<file path="config.mk">
export PLATFORM = ihp-sg13g2
export DESIGN_NAME = alu_seq
export DESIGN_NICKNAME = d
export VERILOG_FILES = /design/src/rtl/alu_pkg.sv /design/src/rtl/alu_iter_unit.sv /design/src/rtl/alu_seq.sv
export SDC_FILE = /design/constraint.sdc
export NUM_CORES = 1
export LEC_CHECK = 0
export ABC_CLOCK_PERIOD_IN_PS = 3000
export BUFFER_PORTS_ARGS = -buffer_cell sg13g2_buf_2
export CORE_MARGIN = 17
export CORE_UTILIZATION = 45
export DETAILED_ROUTE_END_ITERATION = 16
export PLACE_DENSITY = 0.59
export REMOVE_ABC_BUFFERS = 1
export SYNTH_ARGS = -nofsm -noshare
export SYNTH_HDL_FRONTEND = slang
export SYNTH_SLANG_ARGS = --single-unit
</file>
<file path="constraint.sdc">
create_clock -name clk -period 3 [get_ports clk]
set_input_delay 0.45 -clock clk [delete_from_list [all_inputs] [get_ports clk]]
set_output_delay 0.45 -clock clk [all_outputs]
set_load 0.1 [all_outputs]
</file>
<file path="src/rtl/alu_pkg.sv">
// Shared ALU encodings: op codes, FSM state type and the divide-by-zero fill.
package alu_pkg;

    typedef enum logic [2:0] {
        OP_AND  = 3'b000,
        OP_OR   = 3'b001,
        OP_ADD  = 3'b010,
        OP_SUB  = 3'b011,
        OP_XOR  = 3'b100,
        OP_SLT  = 3'b101,
        OP_MUL  = 3'b110,
        OP_DIVU = 3'b111
    } alu_op_t;

    typedef logic [1:0] state_t;

    localparam state_t ST_IDLE = 2'd0;
    localparam state_t ST_ITER = 2'd1;
    localparam state_t ST_DONE = 2'd2;

    // Every bit of a divide-by-zero quotient takes this value.
    localparam logic DIV0_FILL = 1'b1;

endpackage

</file>
<file path="src/rtl/alu_iter_unit.sv">
// Shared iterative datapath: shift-add multiply (mode 0) or restoring divide (mode 1).
module alu_iter_unit #(
    parameter int WIDTH = 16
) (
    input  logic             clk,
    input  logic             rst_n,
    input  logic             load,
    input  logic             mode,
    input  logic             step,
    input  logic [WIDTH-1:0] a,
    input  logic [WIDTH-1:0] b,
    output logic [WIDTH-1:0] out,
    output logic             hi_nz,
    output logic             last
);

    localparam int CW = $clog2(WIDTH + 1);

    logic [2*WIDTH-1:0] acc;
    logic [2*WIDTH-1:0] acc_nxt;
    logic [WIDTH-1:0]   b_q;
    logic               mode_q;
    logic [CW-1:0]      cnt;
    logic [WIDTH:0]     mul_sum;
    logic [WIDTH:0]     div_top;
    logic [WIDTH:0]     div_diff;

    // Both modes start from {0, a}; multiply shifts right, divide shifts left.
    // The partial remainder never exceeds b-1, so the W+1-bit difference MSB is a clean borrow.
    always_comb begin
        mul_sum  = {1'b0, acc[2*WIDTH-1:WIDTH]} + (acc[0] ? {1'b0, b_q} : '0);
        div_top  = acc[2*WIDTH-1:WIDTH-1];
        div_diff = div_top - {1'b0, b_q};
        if (!mode_q)
            acc_nxt = {mul_sum, acc[WIDTH-1:1]};
        else if (!div_diff[WIDTH])
            acc_nxt = {div_diff[WIDTH-1:0], acc[WIDTH-2:0], 1'b1};
        else
            acc_nxt = {div_top[WIDTH-1:0], acc[WIDTH-2:0], 1'b0};
    end

    always_ff @(posedge clk or negedge rst_n) begin
        if (!rst_n) begin
            acc    <= '0;
            b_q    <= '0;
            mode_q <= 1'b0;
            cnt    <= '0;
        end else if (load) begin
            acc    <= {{WIDTH{1'b0}}, a};
            b_q    <= b;
            mode_q <= mode;
            cnt    <= CW'(WIDTH);
        end else if (step) begin
            acc <= acc_nxt;
            cnt <= cnt - 1'b1;
        end
    end

    // Output is the post-step value so the final step and the result load share one edge.
    assign out   = acc_nxt[WIDTH-1:0];
    assign hi_nz = |acc_nxt[2*WIDTH-1:WIDTH];
    assign last  = (cnt == CW'(1));

endmodule

</file>
<file path="src/rtl/alu_seq.sv">
// Handshaked execute-stage ALU: single-pass logic/arith ops plus iterative MUL/DIVU.
module alu_seq
    import alu_pkg::*;
#(
    parameter int WIDTH = 16
) (
    input  logic             clk,
    input  logic             rst_n,
    input  logic             start,
    input  logic [2:0]       op,
    input  logic [WIDTH-1:0] a,
    input  logic [WIDTH-1:0] b,
    output logic             busy,
    output logic             done,
    output logic [WIDTH-1:0] result,
    output logic             zero,
    output logic             carry,
    output logic             overflow
);

    state_t           state;
    alu_op_t          op_e;
    logic [WIDTH:0]   sum;
    logic [WIDTH:0]   dif;
    logic [WIDTH-1:0] sp_res;
    logic             sp_carry;
    logic             sp_ovf;
    logic             is_iter;
    logic             accept;
    logic             it_mode;
    logic [WIDTH-1:0] it_out;
    logic             it_hi_nz;
    logic             it_last;

    assign op_e   = alu_op_t'(op);
    assign accept = (state == ST_IDLE) && start;
    // DIVU by zero skips iteration and completes like a single-pass op.
    assign is_iter = (op_e == OP_MUL) || ((op_e == OP_DIVU) && (b != '0));

    always_comb begin
        sum      = {1'b0, a} + {1'b0, b};
        dif      = {1'b0, a} - {1'b0, b};
        sp_res   = '0;
        sp_carry = 1'b0;
        sp_ovf   = 1'b0;
        case (op_e)
            OP_AND: sp_res = a & b;
            OP_OR:  sp_res = a | b;
            OP_XOR: sp_res = a ^ b;
            OP_ADD: begin
                sp_res   = sum[WIDTH-1:0];
                sp_carry = sum[WIDTH];
                sp_ovf   = (a[WIDTH-1] == b[WIDTH-1]) && (sum[WIDTH-1] != a[WIDTH-1]);
            end
            OP_SUB: begin
                sp_res   = dif[WIDTH-1:0];
                sp_carry = dif[WIDTH];
                sp_ovf   = (a[WIDTH-1] != b[WIDTH-1]) && (dif[WIDTH-1] != a[WIDTH-1]);
            end
            OP_SLT: sp_res = {{(WIDTH-1){1'b0}}, ($signed(a) < $signed(b))};
            default: begin
                sp_res   = {WIDTH{DIV0_FILL}};
                sp_carry = 1'b1;
            end
        endcase
    end

    alu_iter_unit #(.WIDTH(WIDTH)) u_iter (
        .clk   (clk),
        .rst_n (rst_n),
        .load  (accept && is_iter),
        .mode  (op_e == OP_DIVU),
        .step  (state == ST_ITER),
        .a     (a),
        .b     (b),
        .out   (it_out),
        .hi_nz (it_hi_nz),
        .last  (it_last)
    );

    logic mode_div;
    assign it_mode = mode_div;

    always_ff @(posedge clk or negedge rst_n) begin
        if (!rst_n) begin
            state    <= ST_IDLE;
            busy     <= 1'b0;
            done     <= 1'b0;
            result   <= '0;
            zero     <= 1'b0;
            carry    <= 1'b0;
            overflow <= 1'b0;
            mode_div <= 1'b0;
        end else begin
            case (state)
                ST_IDLE: begin
                    done <= 1'b0;
                    if (start) begin
                        busy     <= 1'b1;
                        mode_div <= (op_e == OP_DIVU);
                        if (is_iter) begin
                            state <= ST_ITER;
                        end else begin
                            state    <= ST_DONE;
                            done     <= 1'b1;
                            result   <= sp_res;
                            zero     <= (sp_res == '0);
                            carry    <= sp_carry;
                            overflow <= sp_ovf;
                        end
                    end
                end
                ST_ITER: begin
                    if (it_last) begin
                        state    <= ST_DONE;
                        done     <= 1'b1;
                        result   <= it_out;
                        zero     <= (it_out == '0);
                        carry    <= it_mode ? 1'b0 : it_hi_nz;
                        overflow <= 1'b0;
                    end
                end
                default: begin
                    state <= ST_IDLE;
                    done  <= 1'b0;
                    busy  <= 1'b0;
                end
            endcase
        end
    end

endmodule

</file>
Yosys cells after proc, flatten, opt, wreduce, memory -nomap -nowiden. Cells that the tools add are included. Widths: inputs -> output; s select.

Bits in latches: 0. Flip-flop bits (word level): 78. Word-level logic and storage cells: 94. ROM bits: 0. Memories kept: 0. Output and inout port bits: 21. Memory bits (writable): 0.

Multipliers: 0. Divide/modulo/power cells: 0. Shifts and indexed selects: 0. Bitwise gates (word level): 4. Equality and inequality tests: 16. Add/subtract/negate cells: 5. Magnitude comparators: 1. Reductions and logical operators: 19. Mux-type cells: 37.

Operators by type and width (count): $mux 32 (4); $pmux 16 s6 (1); $mux 16 (4); $logic_not 16->1 (2); $pmux 16 s2 (1); $add 16x16->17 (1); $add 16x17->17 (1); $sub 16x16->17 (1); $sub 17x16->17 (1); $and 16x16->16 (1); $lt 16x16->1 (1); $or 16x16->16 (1); $reduce_bool 16->1 (1); $reduce_or 16->1 (1); $xor 16x16->16 (1); $mux 1 (14); $eq 3x3->1 const B (4); $pmux 1 s2 (6); $mux 5 (2); $eq 3x2->1 const B (2); $mux 2 (3); $ne 2x2->1 const B (3); $reduce_and 2->1 (3); $eq 5x1->1 const B (1); other kinds (15) (22).

Logic depth before layout (Yosys ltp). Gate-level depths: netlist of the first run.

Depth in word-level cells: 7. Mapped depth: 17.

Cells and area by module. Synthesis of the first run repeated with hierarchy kept, for this count alone.

Cell total of the unflattened synthesis: 1393. Area, all modules: 16687.9 µm².

Modules (own cells, without submodules): alu_iter_unit (area each 9000.8 µm², times used 1, cells each 706); alu_seq (area each 7687.1 µm², times used 1, cells each 687).

Worst setup path before layout of the first run. No wires, ideal clock.

Kind: input to register. From: input b[0]. To: register zero. Arrival: 2356 ps. Cell stages on the path: 16. Slack: 522 ps. Setup time: 122 ps. Data required time: 2878 ps. Path through: buf_8 -> a21o_1 -> a21oi_2 -> a221oi_1 -> nor4_2 -> or4_1 -> a221oi_1 -> buf_2 -> a21oi_2 -> or2_1 -> buf_4 -> o21ai_1 -> mux2_1 -> o21ai_1 -> nor4_2 -> nand2b_1.

Cells in the longest elaborated chain, start to end: 6.

Ends and longest elaborated chain: start, declared (RTL line alu_seq.sv:12) `input logic [WIDTH-1:0] b,`; $sub 16x16->17, or another cell as far along (RTL line alu_seq.sv:42) `dif = {1'b0, a} - {1'b0, b};`; $pmux 16 s6 (RTL line alu_seq.sv:46) `case (op_e)`; $logic_not 16->1 (RTL line alu_seq.sv:107) `zero <= (sp_res == '0);`; $mux 1 (RTL line alu_seq.sv:101) `if (is_iter) begin`; $mux 1 (RTL line alu_seq.sv:98) `if (start) begin`; $pmux 1 s2 (RTL line alu_seq.sv:95) `case (state)`; end signal, assigned (RTL line alu_seq.sv:107); end signal, assigned (RTL line alu_seq.sv:118) `zero <= (it_out == '0);`; end, declared (RTL line alu_seq.sv:16) `output logic zero,`.

Several ways; a longest one is shown, not always the timed one. The select of a mux whose other input is x is not followed. A chain may end at the register's enable or synchronous reset.

Worst setup path in the final report of the first run.
From: register u_iter.b_q[8]. To: register carry.

Cells in the longest elaborated chain, start to end: 7.

Ends and longest elaborated chain: start, declared (RTL line alu_iter_unit.sv:21) `logic [WIDTH-1:0] b_q;`; start signal, assigned (RTL line alu_iter_unit.sv:45) `b_q <= '0;`; start signal, assigned (RTL line alu_iter_unit.sv:50) `b_q <= b;`; $sub 17x16->17 or $mux 16 (tied branches) (RTL line alu_iter_unit.sv:33, alu_iter_unit.sv:31); $mux 32 or $add 16x17->17 (tied branches) (RTL line alu_iter_unit.sv:36, alu_iter_unit.sv:31); $mux 32 * (RTL line alu_iter_unit.sv:34) `if (!mode_q)`; $reduce_or 16->1 * (RTL line alu_iter_unit.sv:61) `assign hi_nz = |acc_nxt[2*WIDTH-1:WIDTH];`; $mux 1 * (RTL line alu_seq.sv:119) `carry <= it_mode ? 1'b0 : it_hi_nz;`; $mux 1 * (RTL line alu_seq.sv:114) `if (it_last) begin`; $pmux 1 s2 * (RTL line alu_seq.sv:95); end signal, assigned (RTL line alu_seq.sv:108) `carry <= sp_carry;`; end signal, assigned (RTL line alu_seq.sv:119); end, declared (RTL line alu_seq.sv:17) `output logic carry,`.

Every way passes the cells marked *; elsewhere a longest branch is shown, timed or not. The select of a mux whose other input is x is not followed.

==> results.py, run 1 <==
metrics = {
    "outcome": {
        "outcome": "finished, violations left",
        "violations": "max-fanout violations",
    },
    "setup_path": {
        "r2r-end": "carry",
        "crit_arrival_ns": 2.81,
        "required_ns": 3.17,
        "reg2reg_depth": 15,
        "path_class": "reg2reg",
        "cp-end-kind": "flip-flop",
        "r2r_slack_ns": 0.36,
        "r2r_start": "u_iter.b_q[8]",
        "path_max_fanout": 7,
        "crit_path_start_kind": "flip-flop",
    },
    "power": {
        "p_sw_uw": 3350,
        "leakage_uw": 1.17,
        "clkPwrFrac_pct": 14.9,
        "p_seq_share_pct": 31.0,
        "ir_drop_mv": 14.4,
        "pwr-share-comb_pct": 54.1,
        "p_sw_share_pct": 43.0,
        "p_per_area_nw_per_um2": 451,
        "intPower_uw": 4430,
    },
    "floorplanning": {
        "die_area_sq_um": 49800,
        "die_y_um": 223,
        "start_util_pct": 46.1,
        "taps": 0,
        "die_w_um": 223,
        "rows": 49,
        "ios": 59,
        "core_area_sq_um": 34900,
    },
    "finish": {
        "fin_nets": 1466,
        "drive_gt1_share_pct": 6.51,
        "num_antenna_cells": 0,
        "fillCellCount": 2212,
        "syn_to_final_growth_pct": 7.10,
    },
    "yosys": {
        "synth-seq-cells": 78,
        "netlist_instances": 1340,
        "synth.area.top_cells": "dfrbpq_1 (24%), o21ai_1 (9.6%), nand2_1 (6.5%), nor2_1 (5.4%), mux2_1 (5.0%)",
        "synth_compound_area_share_pct": 22.3,
        "synth_top_area_cell": "dfrbpq_1",
        "avgSynthCellArea_sq_um": 12.0,
        "synthMuxAreaShare_pct": 4.96,
        "synthesis.area_sq_um": 16100,
        "yosysWarningCount": 1,
        "yosysSeqAreaShare_pct": 23.8,
        "yosys.area_share.simple_pct": 33.9,
        "synth_comb_area_leader": "simple AND/OR/NAND/NOR gates",
        "yosys_most_used_dff": "dfrbpq_1",
        "yosysTopAreaCellShare_pct": 23.8,
        "netlist_top_cells_count": "o21ai_1 (171), nand2_1 (143), nor2_1 (120)",
        "synthDistinctLibCells": 36,
        "synth_xor_area_share_pct": 5.68,
        "synth_most_common_cell": "o21ai_1",
    },
    "timing": {
        "hold_violations": 0,
        "rsz0062_at_grt": "no",
        "hold_ws_ns": 0.282,
        "min_period_ns": 2.64,
        "finalCritPeriodShare_pct": 88.0,
        "setup_tns_ns": 0,
        "finalSetupViolCount": 0,
        "finClkSkew_ns": 0.00918,
        "clock.fmax_ghz": 0.379,
        "drv_fanout": 1,
        "worstMarginPinSlew_ns": 0.529,
        "max_slew_margin_pct": 78.9,
        "slew_viol_final": 0,
    },
    "clock_tree": {
        "htreeDepth": 4,
        "clockBufferDepth": 2,
        "clkLatencyLatePin_ns": 0.30,
        "cts_root_buf": "buf_8",
        "cts_tree": "built",
        "postCtsHoldBufs": 0,
        "numClockSinks": 78,
        "clk_pin_slew_ns": 0.03,
        "cts_buffers": 17,
    },
    "detailed_routing": {
        "drt-vias-per-instance": 6.84,
        "ant_nets": 0,
        "route.detailed.drc": 0,
        "wl_um": 40100,
        "dr.pass1.iters": 5,
        "vias": 9763,
        "avgRoutedWirePerCell_um": 28.1,
        "drt_iter0_markers": 700,
    },
    "worst_hold_path": {
        "min_path_cells": 2,
        "hp-start": "result[10]",
        "hp-class": "reg2reg",
        "hold_path_end": "result[10]",
    },
    "grt": {
        "track_usage_pct": 10.7,
        "first_global_vias": 9435,
        "overflow": 0,
        "grt_max_degree": 17,
        "grt_pass1_wl_um": 62400,
        "antenna_found_initial": 0,
    },
    "place": {
        "place_hpwl_um": 32600,
        "gp_congestion": 0.490,
        "port_buffers": 58,
    },
    "run": {
        "cap_violations": 0,
    },
}
## critical path, stage by stage (launching register included)
cell      delay, ns
dfrbpq_1       0.27
nor2b_1        0.12
nor4_1         0.31
nand3b_1       0.15
a21oi_1        0.18
nor2_2         0.11
a21o_1         0.14
a221oi_1       0.17
buf_2          0.16
o21ai_1        0.10
buf_1          0.16
and4_1         0.13
nor4_2         0.13
nand3_1        0.12
nor4_1         0.18
a21oi_1        0.10
## per-layer routing
layer	GRT usage, %	wire, um	up-vias
Metal1	-	-	4926
Metal2	27.3	20800	4504
Metal3	16.4	17300	329
Metal4	0.221	2050	4
Metal5	0	30	-
## stage by stage
step	utilization (%)	power, uW	area (sq um)	std cells	worst slack, ns
after floorplan	-	5320	14900	1202	0.530
after global placement	47.1	6540	16500	1407	0.131
after detailed placement	47.1	6560	16500	1407	0.0717
after CTS	49.3	7740	17200	1426	0.267
after global routing	49.3	8280	17200	1428	0.123
final	49.3	7780	17200	1428	0.359
## power by group through the flow
stage                     clock network [uW]  registers (uW)  logic, uW
after global placement                     0            2420       4120
after global routing                    1210            2460       4600
final                                   1160            2410       4210
after CTS                               1170            2410       4160
after detailed placement                   0            2420       4140
after floorplan                            0            2920       2390
## cell type report
class                           instances  area, sq um  share of cell area, %
Clock buffer                           17          749                   4.35
Clock inverter                          2         10.9                 0.0632
Timing Repair Buffer                  207         1620                   9.39
Inverter                               49          267                   1.55
Sequential cell                        78         3820                   22.2
Multi-Input combinational cell       1075        10800                   62.5
## repair_timing
action,4_1_cts,5_1_grt
setup buffers,0,2
setup endpoints to repair,0,1
gates resized for setup,0,0
## worst max path at each step
stage,startpoint,to,slack [ns],depth (start not counted)
6_report,u_iter.b_q[8],carry,0.36,15
3_5_place_dp,a[5],zero,0.07,15
5_1_grt,a[5],zero,0.12,15
4_1_cts,u_iter.b_q[8],carry,0.27,14
2_1_floorplan,a[0],zero,0.53,13
3_3_place_gp,a[5],zero,0.13,15
## cells by family (layout without fill, tap and decap cells)
| logic type | after synthesis | in the layout |
|---|---|---|
| compound gates | 355 | 355 |
| simple gates | 613 | 613 |
| flops | 78 | 78 |
| mux | 44 | 44 |
| xor+xnor | 63 | 63 |
| buf+inv | 187 | 275 |
## flip-flops by register name (all words and copies together), names as in the netlist
register	flops
u_iter.mode_q	1
u_iter.b_q	16
result	16
overflow	1
done	1
u_iter.acc	32
state	2
carry	1
zero	1
busy	1
it_mode	1
u_iter.cnt	5
## layout by cell type (no fill, tap or decap)
| cell | instances |
|---|---|
| buf_8 | 1 |
| mux2_1 | 44 |
| xor2_1 | 14 |
| nand3b_1 | 9 |
| xnor2_1 | 49 |
| nor4_2 | 4 |
| a21oi_1 | 84 |
| a221oi_1 | 34 |
| nand3_1 | 76 |
| a21o_1 | 31 |
| nor2b_1 | 34 |
| nor2_2 | 2 |
| and3_2 | 1 |
| dfrbpq_1 | 78 |
| a21oi_2 | 3 |
| nor4_1 | 29 |
| nor2b_2 | 1 |
| nor2_1 | 120 |
| and2_1 | 30 |
| nand4_1 | 27 |
| buf_2 | 64 |
| o21ai_1 | 171 |
| nor3_1 | 33 |
| a22oi_1 | 32 |
| buf_16 | 16 |
| nand2_1 | 143 |
| nand2b_1 | 47 |
| or3_1 | 10 |
| and4_1 | 10 |
| or2_1 | 16 |
| nor3_2 | 1 |
| and3_1 | 14 |
| buf_1 | 143 |
| inv_1 | 51 |
| or4_1 | 6 |
(Power assumes the default switching activity.)
==> inputs of run 2 (changes only) <==
--- a/config.mk
+++ b/config.mk
@@ -5,12 +5,13 @@
 export SDC_FILE = /design/constraint.sdc
 export NUM_CORES = 1
 export LEC_CHECK = 0
+export ABC_AREA = 1
 export ABC_CLOCK_PERIOD_IN_PS = 3000
 export BUFFER_PORTS_ARGS = -buffer_cell sg13g2_buf_2
 export CORE_MARGIN = 17
 export CORE_UTILIZATION = 45
 export DETAILED_ROUTE_END_ITERATION = 16
-export PLACE_DENSITY = 0.59
+export PLACE_DENSITY = 0.6
 export REMOVE_ABC_BUFFERS = 1
 export SYNTH_ARGS = -nofsm -noshare
 export SYNTH_HDL_FRONTEND = slang
==> run 2 against run 1 <==
Compared with the run above: fmax decreased by 0.94%; power decreased by 13%; routed wire length decreased by 24%; critical endpoint unchanged; cell count decreased by 16%; the run still ends with max-fanout violations unresolved; flip-flop and latch count unchanged.
==> results.py, run 2 <==
metrics = {
    "outcome": {
        "outcome": "finished, violations left",
        "violations": "max-fanout violations",
    },
    "yosys": {
        "yosysWarningCount": 1,
        "synth_most_common_cell": "nand2_1",
        "synth-seq-cells": 78,
        "netlist_top_cells_count": "nand2_1 (206), inv_1 (126), o21ai_1 (123)",
        "yosysSeqAreaShare_pct": 30.2,
        "synthesis.area_sq_um": 12700,
        "avgSynthCellArea_sq_um": 11.6,
        "synth.area.top_cells": "dfrbpq_1 (30%), nand2_1 (12%), o21ai_1 (8.8%), nand3_1 (6.7%), nand2_2 (5.8%)",
        "yosys_most_used_dff": "dfrbpq_1",
        "netlist_instances": 1092,
        "synth_top_area_cell": "dfrbpq_1",
        "synthDistinctLibCells": 33,
        "yosysTopAreaCellShare_pct": 30.2,
    },
    "clock_tree": {
        "cts_tree": "built",
        "htreeDepth": 4,
        "clkLatencyLatePin_ns": 0.30,
        "cts_root_buf": "buf_8",
        "clockBufferDepth": 2,
        "numClockSinks": 78,
        "cts_buffers": 17,
        "clk_pin_slew_ns": 0.03,
    },
    "timing": {
        "rsz0062_at_grt": "no",
        "min_period_ns": 2.67,
        "clock.fmax_ghz": 0.375,
        "max_slew_margin_pct": 85.1,
        "drv_fanout": 1,
        "setup_tns_ns": 0,
        "worstMarginPinSlew_ns": 0.374,
        "slew_viol_final": 0,
        "finalCritPeriodShare_pct": 88.9,
        "finClkSkew_ns": 0.00614,
        "finalSetupViolCount": 0,
        "hold_violations": 0,
    },
    "grt": {
        "track_usage_pct": 10.0,
        "antenna_found_initial": 0,
        "grt_pass1_wl_um": 47700,
        "first_global_vias": 7317,
        "overflow": 0,
        "grt_max_degree": 17,
    },
    "detailed_routing": {
        "drt_iter0_markers": 487,
        "vias": 7522,
        "metal4WireLength_um": 1660,
        "avgRoutedWirePerCell_um": 25.4,
        "drt-vias-per-instance": 6.27,
        "metal2_length_um": 15500,
        "wl_um": 30400,
        "dr_wl_metal3_um": 13300,
        "route.detailed.drc": 0,
        "dr.pass1.iters": 5,
        "ant_nets": 0,
    },
    "floorplanning": {
        "die_area_sq_um": 40700,
        "core_area_sq_um": 27200,
        "taps": 0,
        "die_y_um": 202,
        "rows": 43,
        "ios": 59,
        "start_util_pct": 46.6,
        "die_w_um": 202,
    },
    "setup_path": {
        "crit_arrival_ns": 2.85,
        "critPathLaunch": "u_iter.b_q[0]",
        "path_max_fanout": 6,
        "path_class": "reg2reg",
        "crit_path_start_kind": "flip-flop",
        "cpMaxStageDelayCell": "dfrbpq_1",
        "required_ns": 3.19,
        "cp_common_cell": "nand2_2",
        "slowest_delay_ns": 0.23,
        "r2r_start": "u_iter.b_q[0]",
        "cp-end-kind": "flip-flop",
    },
    "finish": {
        "largest_reg_flops": 32,
        "syn_to_final_growth_pct": 10.8,
        "fillCellCount": 1709,
        "regMostFlops": "u_iter.acc",
        "drive_gt1_share_pct": 14.8,
        "num_antenna_cells": 0,
        "final_common_cell": "nand2_1",
        "fin_nets": 1237,
        "reg.largest.list": "u_iter.acc (32), result (16), u_iter.b_q (16)",
        "mostFrequentLayoutCells": "nand2_1 (206), inv_1 (128), o21ai_1 (123)",
    },
    "run": {
        "cap_violations": 0,
    },
    "place": {
        "port_buffers": 58,
        "place_hpwl_um": 24800,
        "gp_congestion": 0.517,
    },
    "power": {
        "leakage_uw": 0.874,
        "ir_drop_mv": 20.9,
        "p_sw_uw": 2820,
        "clkPwrFrac_pct": 17.1,
        "p_per_area_nw_per_um2": 484,
        "p_seq_share_pct": 34.1,
        "p_sw_share_pct": 41.6,
        "pwr-share-comb_pct": 48.8,
        "intPower_uw": 3970,
        "finalPower_uw": 6790,
    },
    "worst_hold_path": {
        "hp-start": "u_iter.acc[27]",
        "hp-class": "reg2reg",
    },
}
## run 2: metrics by stage
stage / hold WS [ns] / instance area [sq um] / setup WS (ns) / cells / util, %
final: 0.293 / 14000 / 0.334 / 1199 / 51.6
after global routing: 0.312 / 14000 / 0.0480 / 1199 / 51.6
after CTS: 0.291 / 14000 / 0.194 / 1194 / 51.5
after floorplan: 0.268 / 12200 / 0.0961 / 1047 / -
after global placement: 0.279 / 13200 / 0.260 / 1175 / 48.7
after detailed placement: 0.282 / 13200 / 0.207 / 1175 / 48.7
## run 2: cell families (layout without fill, tap and decap cells)
logic type	after synthesis	in the layout	share of synthesized area, %
XOR/XNOR	26	26	2.98
flip-flops	78	78	30.2
AO/OA/AOI/OAI	246	246	19.1
buffers and inverters	179	286	9.68
AND/OR/NAND/NOR	563	563	38.1
## run 2: layer usage
layer | vias to the layer above | track usage [%] | share of wire, %
Metal1 | 3859 | - | -
Metal2 | 3399 | 25.4 | 51
Metal3 | 262 | 15.7 | 44
Metal4 | 2 | 0.174 | 5.4
Metal5 | - | 0 | 0.039
## run 2: repair_timing
item | in CTS | in global routing
resized for setup | 0 | 2
endpoints found under the setup margin | 0 | 1
hold buffers | 0 | 0
hold endpoints to repair | 0 | 0
setup buffers | 0 | 5
## run 2: critical path: cells and delay by family (launching register included)
| family | cells | cell delay, ns |
|---|---|---|
| compound gates | 1 | 0.17 |
| simple gates | 28 | 1.96 |
| buf+inv | 3 | 0.23 |
| flops | 1 | 0.23 |
## run 2: final timing paths
kind,end,slack (ns),depth (start not counted)
max,carry,0.33,32
min,u_iter.acc[27],0.29,2
max reg2reg,carry,0.33,32
min reg2reg,u_iter.acc[27],0.29,2
max in group asynchronous,u_iter.acc[30],1.90,4
min in group asynchronous,u_iter.acc[0],0.39,1
## run 2: power groups by stage
| stage | Clock (uW) | Combinational [uW] | Sequential, uW |
|---|---|---|---|
| 2_1_floorplan | 0 | 1960 | 2750 |
| 4_1_cts | 1180 | 3270 | 2320 |
| 5_1_grt | 1220 | 3680 | 2360 |
| 3_3_place_gp | 0 | 3240 | 2320 |
| 3_5_place_dp | 0 | 3260 | 2330 |
| 6_report | 1160 | 3310 | 2320 |
## run 2: cell type report
| class | count | area, sq um | share of cell area [%] |
|---|---|---|---|
| Multi-Input combinational cell | 835 | 7610 | 54.3 |
| Sequential cell | 78 | 3820 | 27.3 |
| Timing Repair Buffer | 133 | 1080 | 7.69 |
| Inverter | 134 | 751 | 5.36 |
| Clock buffer | 17 | 749 | 5.35 |
| Clock inverter | 2 | 10.9 | 0.0777 |
==> inputs of run 3 (changes only) <==
--- a/config.mk
+++ b/config.mk
@@ -6,7 +6,7 @@
 export NUM_CORES = 1
 export LEC_CHECK = 0
 export ABC_AREA = 1
-export ABC_CLOCK_PERIOD_IN_PS = 3000
+export ABC_CLOCK_PERIOD_IN_PS = 2900
 export BUFFER_PORTS_ARGS = -buffer_cell sg13g2_buf_2
 export CORE_MARGIN = 17
 export CORE_UTILIZATION = 45
==> constraint.sdc (replaced) <==
create_clock -name clk -period 2.9 [get_ports clk]
set_input_delay 0.435 -clock clk [delete_from_list [all_inputs] [get_ports clk]]
set_output_delay 0.435 -clock clk [all_outputs]
set_load 0.1 [all_outputs]
==> run 3 against run 2 <==
Compared with the run above: the run still ends with max-fanout violations unresolved; global-route usage increased by 0.057 points; clock power up 3%; final area is 0.13% lower; first-iteration DRC count down 6.2%; worst hold slack worse by 0.0068 ns; non-clock buffer count fell by 3; flip-flop and latch count unchanged; critical endpoint unchanged.
==> results.py, run 3 (synthesized netlist as in run 2, its figures left out) <==
metrics = {
    "setup_path": {
        "crit_arrival_ns": 2.83,
        "crit_path_start_kind": "flip-flop",
        "cp_common_cell": "nand2_2",
        "path_class": "reg2reg",
        "required_ns": 3.08,
        "r2r-end": "carry",
        "r2r_start": "u_iter.b_q[0]",
        "slowest_delay_ns": 0.22,
        "cp-end-kind": "flip-flop",
        "reg2reg_depth": 31,
        "path_max_fanout": 8,
        "r2r_slack_ns": 0.26,
        "cpMaxStageDelayCell": "dfrbpq_1",
    },
    "power": {
        "ir_drop_mv": 23.3,
        "leakage_uw": 0.873,
        "p_per_area_nw_per_um2": 500,
    },
    "detailed_routing": {
        "route.detailed.drc": 0,
        "ant_nets": 0,
        "dr.pass1.iters": 4,
        "avgRoutedWirePerCell_um": 25.4,
        "drt_iter0_markers": 457,
        "wl_um": 30400,
        "drt-vias-per-instance": 6.20,
        "vias": 7421,
    },
    "outcome": {
        "outcome": "finished, violations left",
        "violations": "max-fanout violations",
    },
    "finish": {
        "fillCellCount": 1715,
        "reg.largest.list": "u_iter.acc (32), result (16), u_iter.b_q (16)",
        "regMostFlops": "u_iter.acc",
        "multiInputGateArea_sq_um": 7610,
        "final_util_pct": 51.6,
        "fin_nets": 1234,
        "mostFrequentLayoutCells": "nand2_1 (206), inv_1 (128), o21ai_1 (123)",
        "largest_reg_flops": 32,
        "final_common_cell": "nand2_1",
        "syn_to_final_growth_pct": 10.6,
        "drive_gt1_share_pct": 15.0,
        "seq_area_sq_um": 3820,
        "num_antenna_cells": 0,
    },
    "grt": {
        "overflow": 0,
        "grt_pass1_wl_um": 48000,
        "antenna_found_initial": 0,
        "first_global_vias": 7481,
        "grt_max_degree": 17,
        "track_usage_pct": 10.1,
    },
    "timing": {
        "finalSetupViolCount": 0,
        "slew_viol_final": 0,
        "max_slew_margin_pct": 86.2,
        "finClkSkew_ns": 0.00700,
        "hold_violations": 0,
        "rsz0062_at_grt": "no",
        "min_period_ns": 2.64,
        "drv_fanout": 1,
        "finalCritPeriodShare_pct": 91.2,
        "worstMarginPinSlew_ns": 0.346,
        "clock.fmax_ghz": 0.378,
        "setup_tns_ns": 0,
    },
    "floorplanning": {
        "ios": 59,
        "start_util_pct": 46.6,
        "core_area_sq_um": 27200,
        "taps": 0,
        "die_w_um": 202,
        "die_y_um": 202,
        "die_area_sq_um": 40700,
        "rows": 43,
    },
    "worst_hold_path": {
        "hp-class": "reg2reg",
        "min_path_cells": 2,
        "hold_path_end": "busy",
        "hp-start": "busy",
    },
    "clock_tree": {
        "clk_pin_slew_ns": 0.03,
        "cts_setup_buffers": 0,
        "cts_buffers": 17,
        "postCtsHoldBufs": 0,
        "clkLatencyLatePin_ns": 0.30,
        "cts_tree": "built",
        "numClockSinks": 78,
        "clockBufferDepth": 2,
        "htreeDepth": 4,
        "cts_root_buf": "buf_8",
    },
    "place": {
        "port_buffers": 58,
        "place_hpwl_um": 25000,
        "gp_congestion": 0.513,
    },
    "run": {
        "cap_violations": 0,
    },
}
## run 3: cell types whose count changed in the layout (fill, tap and decap cells not counted)
cell / previous run / this run
buf_1: 71 / 67
buf_2: 62 / 63
dfrbpq_1: 78 / 77
dfrbpq_2: 0 / 1
## run 3: repair_timing
action / 4_1_cts / 5_1_grt
hold endpoints to repair: 0 / 0
endpoints found under the setup margin: 0 / 1
gates resized for setup: 0 / 1
## run 3: through the flow
| stage | power, uW | instance area, sq um | hold slack (ns) | instances | setup WS [ns] |
|---|---|---|---|---|---|
| floorplan | 4870 | 12200 | 0.268 | 1047 | 0.0111 |
| global placement | 5790 | 13200 | 0.280 | 1177 | 0.183 |
| detailed placement | 5790 | 13200 | 0.284 | 1177 | 0.167 |
| CTS | 7000 | 14000 | 0.294 | 1196 | 0.300 |
| global route | 7480 | 14000 | 0.304 | 1196 | 0.0211 |
| finish | 7000 | 14000 | 0.286 | 1196 | 0.256 |
## run 3: worst max-delay path by stage
stage / cells after the start / from / to / slack (ns)
6_report: 31 / u_iter.b_q[0] / carry / 0.26
5_1_grt: 31 / u_iter.b_q[0] / carry / 0.02
3_3_place_gp: 28 / b[1] / zero / 0.18
3_5_place_dp: 29 / b[1] / zero / 0.17
4_1_cts: 31 / u_iter.b_q[0] / carry / 0.30
2_1_floorplan: 7 / op[1] / u_iter.acc[10] / 0.01
## run 3: routing by layer
layer   vias up  global-route usage (%)  routed length, um
Metal5        -                       0                  7
Metal4        2                   0.532               1520
Metal3      203                    16.3              13700
Metal2     3356                    24.6              15300
Metal1     3860                       -                  -
## run 3: critical path, delay by kind of cell (launching register included)
family          cells  cell delay, ns
simple gates       28            1.94
flops               1            0.22
buf+inv             2            0.20
compound gates      1            0.17
## run 3: area by class of cell
cell class	count	area share, %
clock inverters	2	0.0778
multi-input cells	835	54.3
flip-flops and latches	78	27.3
repair buffers	130	7.56
clock buffers	17	5.35
inverters	134	5.37
## run 3: power breakdown
group	total [uW]	internal [uW]	switching, uW
registers	2410	2160	248
clock network	1200	827	368
logic	3390	1100	2290
